[src/rtl/diff_commit_buf.sv]
// diff_commit_buf: diff-test commit trace buffer at the retire point.
// Each retiring instruction produces one normalised record: x0 write-backs
// are cleared, and non-store store fields are zeroed. Records go into a
// first-word-fall-through FIFO that the harness drains with valid/ready.
// The block also keeps accept/drop counters, a sticky overflow flag and a
// registered almost-full stall request.
module diff_commit_buf #(
    parameter int ADDR_W       = 64,
    parameter int DATA_W       = 64,
    parameter int RADDR_W      = 5,
    parameter int DEPTH        = 8,
    parameter int STALL_MARGIN = 2
) (
    input  logic                       clk,
    input  logic                       rst,
    input  logic                       commit_valid_i,
    input  logic [ADDR_W-1:0]          commit_pc_i,
    input  logic [RADDR_W-1:0]         commit_rd_addr_i,
    input  logic                       commit_wreg_i,
    input  logic [DATA_W-1:0]          commit_wdata_i,
    input  logic                       commit_store_i,
    input  logic [ADDR_W-1:0]          commit_store_addr_i,
    input  logic [DATA_W-1:0]          commit_store_wdata_i,
    input  logic [1:0]                 commit_store_wlen_i,
    input  logic                       trace_ready_i,
    output logic                       trace_valid_o,
    output logic [ADDR_W-1:0]          trace_pc_o,
    output logic [RADDR_W-1:0]         trace_rd_addr_o,
    output logic                       trace_wreg_o,
    output logic [DATA_W-1:0]          trace_wdata_o,
    output logic                       trace_store_o,
    output logic [ADDR_W-1:0]          trace_store_addr_o,
    output logic [DATA_W-1:0]          trace_store_wdata_o,
    output logic [1:0]                 trace_store_wlen_o,
    output logic [$clog2(DEPTH):0]     count_o,
    output logic                       stall_o,
    output logic                       overflow_o,
    output logic [63:0]                commit_cnt_o,
    output logic [31:0]                drop_cnt_o
);

    localparam int PTR_W = $clog2(DEPTH);
    localparam int CNT_W = PTR_W + 1;
    localparam logic [CNT_W-1:0] L_DEPTH  = CNT_W'(DEPTH);
    localparam logic [CNT_W-1:0] L_MARGIN = CNT_W'(STALL_MARGIN);

    typedef struct packed {
        logic [ADDR_W-1:0]  pc;
        logic [RADDR_W-1:0] rd_addr;
        logic               wreg;
        logic [DATA_W-1:0]  wdata;
        logic               store;
        logic [ADDR_W-1:0]  store_addr;
        logic [DATA_W-1:0]  store_wdata;
        logic [1:0]         store_wlen;
    } rec_t;

    rec_t             r_mem [DEPTH];
    logic [PTR_W-1:0] r_wptr;
    logic [PTR_W-1:0] r_rptr;
    logic [CNT_W-1:0] r_count;
    logic             r_stall;
    logic             r_overflow;
    logic [63:0]      r_commit_cnt;
    logic [31:0]      r_drop_cnt;

    rec_t             w_rec;
    rec_t             w_head;
    logic             w_valid;
    logic             w_full;
    logic             w_push;
    logic             w_pop;
    logic             w_drop;
    logic [CNT_W-1:0] w_count_nxt;
    logic [CNT_W-1:0] w_free_nxt;

    // Build the normalised record from the retire-stage inputs.
    always_comb begin
        // NOTE: every field gets a default first so no path leaves a field
        // unassigned, which would otherwise infer a latch.
        w_rec         = '0;
        w_rec.pc      = commit_pc_i;
        w_rec.rd_addr = commit_rd_addr_i;
        w_rec.store   = commit_store_i;
        if (commit_rd_addr_i != '0) begin
            w_rec.wreg  = commit_wreg_i;
            w_rec.wdata = commit_wdata_i;
        end
        if (commit_store_i) begin
            w_rec.store_addr  = commit_store_addr_i;
            w_rec.store_wdata = commit_store_wdata_i;
            w_rec.store_wlen  = commit_store_wlen_i;
        end
    end

    // Handshake decode and next occupancy.
    always_comb begin
        w_valid     = (r_count != '0);
        w_full      = (r_count == L_DEPTH);
        w_pop       = w_valid && trace_ready_i;
        w_push      = commit_valid_i && (!w_full || w_pop);
        w_drop      = commit_valid_i && !w_push;
        w_count_nxt = r_count + CNT_W'(w_push) - CNT_W'(w_pop);
        w_free_nxt  = L_DEPTH - w_count_nxt;
    end

    // Record storage: written at the write pointer on every accepted push.
    // NOTE: the array has no reset; stale entries are never observable
    // because the outputs are masked while the FIFO is empty.
    always_ff @(posedge clk) begin
        if (w_push) begin
            // NOTE: non-blocking assignment so every register in the design
            // updates from pre-edge values.
            r_mem[r_wptr] <= w_rec;
        end
    end

    // Pointers, occupancy, stall, overflow and counters.
    always_ff @(posedge clk) begin
        if (rst) begin
            r_wptr       <= '0;
            r_rptr       <= '0;
            r_count      <= '0;
            r_stall      <= 1'b0;
            r_overflow   <= 1'b0;
            r_commit_cnt <= '0;
            r_drop_cnt   <= '0;
        end else begin
            r_count <= w_count_nxt;
            r_stall <= (w_free_nxt <= L_MARGIN);
            if (w_push) begin
                r_wptr       <= r_wptr + PTR_W'(1);
                r_commit_cnt <= r_commit_cnt + 64'd1;
            end
            if (w_pop) begin
                r_rptr <= r_rptr + PTR_W'(1);
            end
            if (w_drop) begin
                r_overflow <= 1'b1;
                if (r_drop_cnt != '1) begin
                    r_drop_cnt <= r_drop_cnt + 32'd1;
                end
            end
        end
    end

    // First-word-fall-through head view, zeroed while empty.
    always_comb begin
        w_head              = w_valid ? r_mem[r_rptr] : '0;
        trace_valid_o       = w_valid;
        trace_pc_o          = w_head.pc;
        trace_rd_addr_o     = w_head.rd_addr;
        trace_wreg_o        = w_head.wreg;
        trace_wdata_o       = w_head.wdata;
        trace_store_o       = w_head.store;
        trace_store_addr_o  = w_head.store_addr;
        trace_store_wdata_o = w_head.store_wdata;
        trace_store_wlen_o  = w_head.store_wlen;
    end

    assign count_o      = r_count;
    assign stall_o      = r_stall;
    assign overflow_o   = r_overflow;
    assign commit_cnt_o = r_commit_cnt;
    assign drop_cnt_o   = r_drop_cnt;

endmodule

[config.mk]
export PLATFORM = ihp-sg13g2
export DESIGN_NAME = diff_commit_buf
export DESIGN_NICKNAME = d
export VERILOG_FILES = /design/src/rtl/diff_commit_buf.sv
export SDC_FILE = /design/constraint.sdc
export NUM_CORES = 2
export LEC_CHECK = 0
export ABC_AREA = 1
export BUFFER_PORTS_ARGS = -buffer_cell sg13g2_buf_4
export CAP_MARGIN = 20
export CORE_AREA = 30 30 660 663
export CTS_CLUSTER_DIAMETER = 30
export DETAILED_ROUTE_END_ITERATION = 8
export DIE_AREA = 0 0 690 693
export HOLD_SLACK_MARGIN = 0.1
export PLACE_DENSITY_LB_ADDON = 0.25
export SYNTH_ARGS = -nofsm -noshare
export SYNTH_HDL_FRONTEND = slang
export SYNTH_SLANG_ARGS = --single-unit
[constraint.sdc]
create_clock -name clk -period 2.4 [get_ports clk]
set_input_delay 0.72 -clock clk [delete_from_list [all_inputs] [get_ports clk]]
set_output_delay 0.72 -clock clk [all_outputs]
set_load 0.01 [all_outputs]
[Yosys cells after proc, flatten, opt, wreduce, memory -nomap -nowiden]
Memory sizes are Yosys's and may differ from the RTL's. A register that Yosys moved wholly into a read port is not among the register bits.
Index checks and enable logic that the tools add are counted.
Cells by class
  add/sub/neg operators: 7
  $mul: 0
  div/mod/pow operators: 0
  order comparisons: 1
  eq/ne operators: 2
  shifts and indexed selects: 0
  mux-type cells: 7
  bitwise logic cells: 0
  reduce and logical (&&, ||, !) cells: 9
Operators by type and width (count)
  $mux 265: 1
  $mux 130: 1
  $mux 65: 1
  $add 64x1->64 const B: 1
  $add 32x1->32 const B: 1
  $ne 32x32->1 const B: 1
  $add 3x1->3 const B: 2
  $mux 3: 2
  $reduce_bool 5->1: 1
  $add 4x1->4: 1
  $eq 4x4->1 const B: 1
  $le 4x2->1 const B: 1
  $reduce_bool 4->1: 1
  $sub 4x1->4: 1
  $sub 4x4->4 const A: 1
  $logic_and 1x1->1: 3
  $logic_not 1->1: 2
  $mux 1: 2
  $reduce_and 2->1: 1
  $logic_or 1x1->1: 1
Storage, ports and cells
  flip-flop bits (word level): 108
  latch bits: 0
  bits in writable memories: 2120
  ROM bits: 0
  output and inout port bits: 368
  logic and storage cells: 34
  memories kept: 1
Memories
  r_mem: depth 8, width 265, rd ports 1, clocked after Yosys merged registers in 1, wr ports 1, line 58  | rec_t r_mem [DEPTH];

[Longest topological paths before layout]
  depth in word-level cells: 8
  depth in mapped cells: 22

[Least setup slack after synthesis]
OpenSTA, ideal clock, no wires.
  kind: in2reg
  from: input port trace_ready_i
  to: register r_commit_cnt[33] (netlist: commit_cnt_o[33])
  library setup time: 0.125 ns
  arrival: 1.963 ns
  required time: 2.275 ns
  slack: 0.311 ns
  stages on the path: 19
  cell sequence: inv_1 nand3_1 nand2_1 nor2_2 nand2b_2 buf_4 nor2_2 nand2_2 nor2b_2 buf_8 nand2_2 nor2b_2 nand2_2 inv_4 nand2_2 nor2_2 inv_4 nor3_1 nor3_2
On the way
  word-level cells in the longest chain between the ends: 3
Ends and longest elaborated chain
  start, declared: line 25  | input logic trace_ready_i,
  $logic_and 1x1->1: line 100  | w_pop = w_valid && trace_ready_i;
  $logic_or 1x1->1: line 101  | w_push = commit_valid_i && (!w_full || w_pop);
  $logic_and 1x1->1: line 101
  end signal, assigned: line 133  | r_commit_cnt <= r_commit_cnt + 64'd1;
  end, declared: line 64  | logic [63:0] r_commit_cnt;
Every way passes these cells.
A chain may end at the register's enable or synchronous reset.

==> reports/metrics.csv <==
metric,value,unit
placed inst area,228000,sq um
Avg Inst Size Synth,15.9,sq um
Synth Flop Type,dfrbpq_1,
largest family of logic cells by synthesized area,compound AO/OA/AOI/OAI gates,
sequential fraction of the synthesis area,56.4,%
Post-Layout Inst Area,281000,sq um
total grt overflow,0,
xor-xnor portion of the synthesized cell area,0.202,%
unrepaired setup endpoints after global routing,yes,
max-fanout violation count,1,
initial core utilization,48.7,%
Area Overhead vs Synth,44.9,%
power density cells,568,nW/um^2
DRT Wirelength,451000,um
Final GP Congestion,0.533,
Worst Skew,22.0,ps
Nets,16741,
clock buffer depth,4,
via count of the first global-routing pass,94157,
remaining antenna violation count after routing,0,
CP max FO,7,
GRT Util Overall,11.6,%
WL per Instance,26.6,um
synth unique cells,33,
CTS hold repair buffers,0,
Crit. End Element,output port,
Ports,637,
post-synthesis compound-gate area fraction,20.0,%
Slew @ Worst Pin,551,ps
Hold Worst Slack,282,ps
Via-to-Cell Ratio,5.57,
Crit path arrival time,1840,ps
Clock Latency Late Sink,500,ps
maxcap violations,0,
largest net degree at the start of global routing,17,
TritonCTS buffer count,776,
via count,94383,
Setup-failing EPs final,206,
Clock Sinks,2231,
core box area,398000,sq um
Placement Setup Slack,-312,ps
failing checks,"fanout limit, setup timing",
Leak,10.1,uW
synth warn,1,
final hold violations,0,
Fillers,16958,
root buf cell,buf_16,
Worst VDD drop,19.8,mV
Clock transition at path regs,20,ps
H-tree depth,7,
most frequent cells in the layout,"2,345 x o21ai_1, 2,231 x tiehi, 2,227 x dfrbpq_1",
status,finished with violations,
cell count after placement,15587,
Relative slew margins,78.0,%
mux cell area share after synthesis,3.09,%
Cell Rows,167,
period utilization,106,%
CP Class,reg -> out,
#FFs+latches synth,2231,
Post-Synthesis Cells,12169,
post-synthesis simple-gate area fraction,12.6,%
Period minus WS final,2560,ps
"non-filler cells, final",16934,
Max Clk Rate,391,MHz
Slew Limit Fails,0,
CTS tree,built,
drt first pass iters,5,
worst min path class,reg -> reg,
die area,478000,sq um
"commonest non-fill, non-tap cell in the layout",o21ai_1,
setup ws final,-156,ps
TAP cells,0,
Residual DRC,0,
dpl hpwl,327000,um
synthesized area,194000,sq um
first-pass GRT wire length,674000,um
share of cells above drive strength 1,18.9,%
Die H,693,um
width of the die,690,um
initial antenna violation count,4,
final core utilization,70.6,%
startpoint types,register,
IO buf count,636,
initial DRC count,4975,
Worst Path Required,1680,ps
==> through the flow <==
stage               total power [uW]  setup TNS, ps
floorplan                      75200              0
global placement               85700           -455
detailed placement             86200         -14020
CTS                           158000         -82050
global route                  165000        -116750
finish                        159000          -8900
==> worst max-delay path, stage by stage (launching register included) <==
cell and delay [ps]:
dfrbpq_2 210, inv_4 50, buf_8 120, buf_4 120, buf_4 100, a21oi_1 100, a22oi_1 80, a221oi_1 320
buf_2 170, buf_8 80
==> sequential cells by signal, indices dropped and copies added, names as in the netlist, named ones only <==
register / count
r_mem: 2120
overflow_o: 1
r_rptr: 3
commit_cnt_o: 64
drop_cnt_o: 32
r_wptr: 3
count_o: 4
stall_o: 1
==> cells by family (layout without fill, tap and decap cells) <==
group	after synthesis	count (layout)
compound gates	4182	4182
xor+xnor	27	27
buf+inv	2179	4712
flops	2231	2231
mux	330	330
other cells	1	2233
simple gates	3219	3219
==> path summary, 6_finish.rpt <==
check                                              from  slack (ps)  cells past startpoint                       endpoint
worst min register to register  r_mem[3][206]$_DFFE_PP_         280                      2        r_mem[3][206]$_DFFE_PP_
worst min-delay path            r_mem[3][206]$_DFFE_PP_         280                      2        r_mem[3][206]$_DFFE_PP_
worst max-delay path                           register        -160                      9               trace_wdata_o[5]
worst max register to register    count_o[0]$_SDFF_PP0_           0                     24  commit_cnt_o[61]$_SDFFE_PP0P_
==> report_power, final <==
group | internal (uW) | total [uW] | switching [uW]
registers | 60900 | 63400 | 2480
clock network | 51300 | 69300 | 18000
logic | 12100 | 26800 | 14600
total | 124000 | 159000 | 35100
==> repair_timing <==
item / CTS / global route
gates resized for setup: 1027 / 520
endpoints found under the hold margin: 0 / 0
gates cloned: 0 / 0
setup buffers: 55 / 67
endpoints found under the setup margin: 266 / 1623
pin swaps: 252 / 261
==> area by class of cell <==
cell class,instances,area [sq um],area share [%]
sequential,2231,109000,38.9
multi-input combinational,7758,71300,25.4
clock buffer,892,38200,13.6
timing repair buffer,2507,38000,13.5
tie,2231,16200,5.77
inverter,967,5300,1.89
clock inverter,346,2300,0.818
antenna,2,10.9,0.00388
==> synth_stat cells (85+ instances only) <==
cell	number	area, sq um
a21oi_1	1506	13700
buf_1	903	6550
nor2_1	888	6440
buf_2	281	2550
nand2b_1	205	1860
nor2b_1	85	771
o21ai_1	2345	21300
nand2_1	1851	13400
dfrbpq_1	2231	109000
mux2_1	330	5990
a22oi_1	265	2870
inv_1	963	5240
==> per-layer routing <==
layer | track usage, % | wire (um) | vias to the layer above | part of all wire (%)
Metal1 | - | - | 49128 | -
Metal2 | 28.2 | 238000 | 42992 | 53
Metal3 | 18.8 | 196000 | 2246 | 44
Metal4 | 0.377 | 16400 | 17 | 3.6
Metal5 | 0 | 85 | - | 0.019
Power figures use the tool's default switching activity.
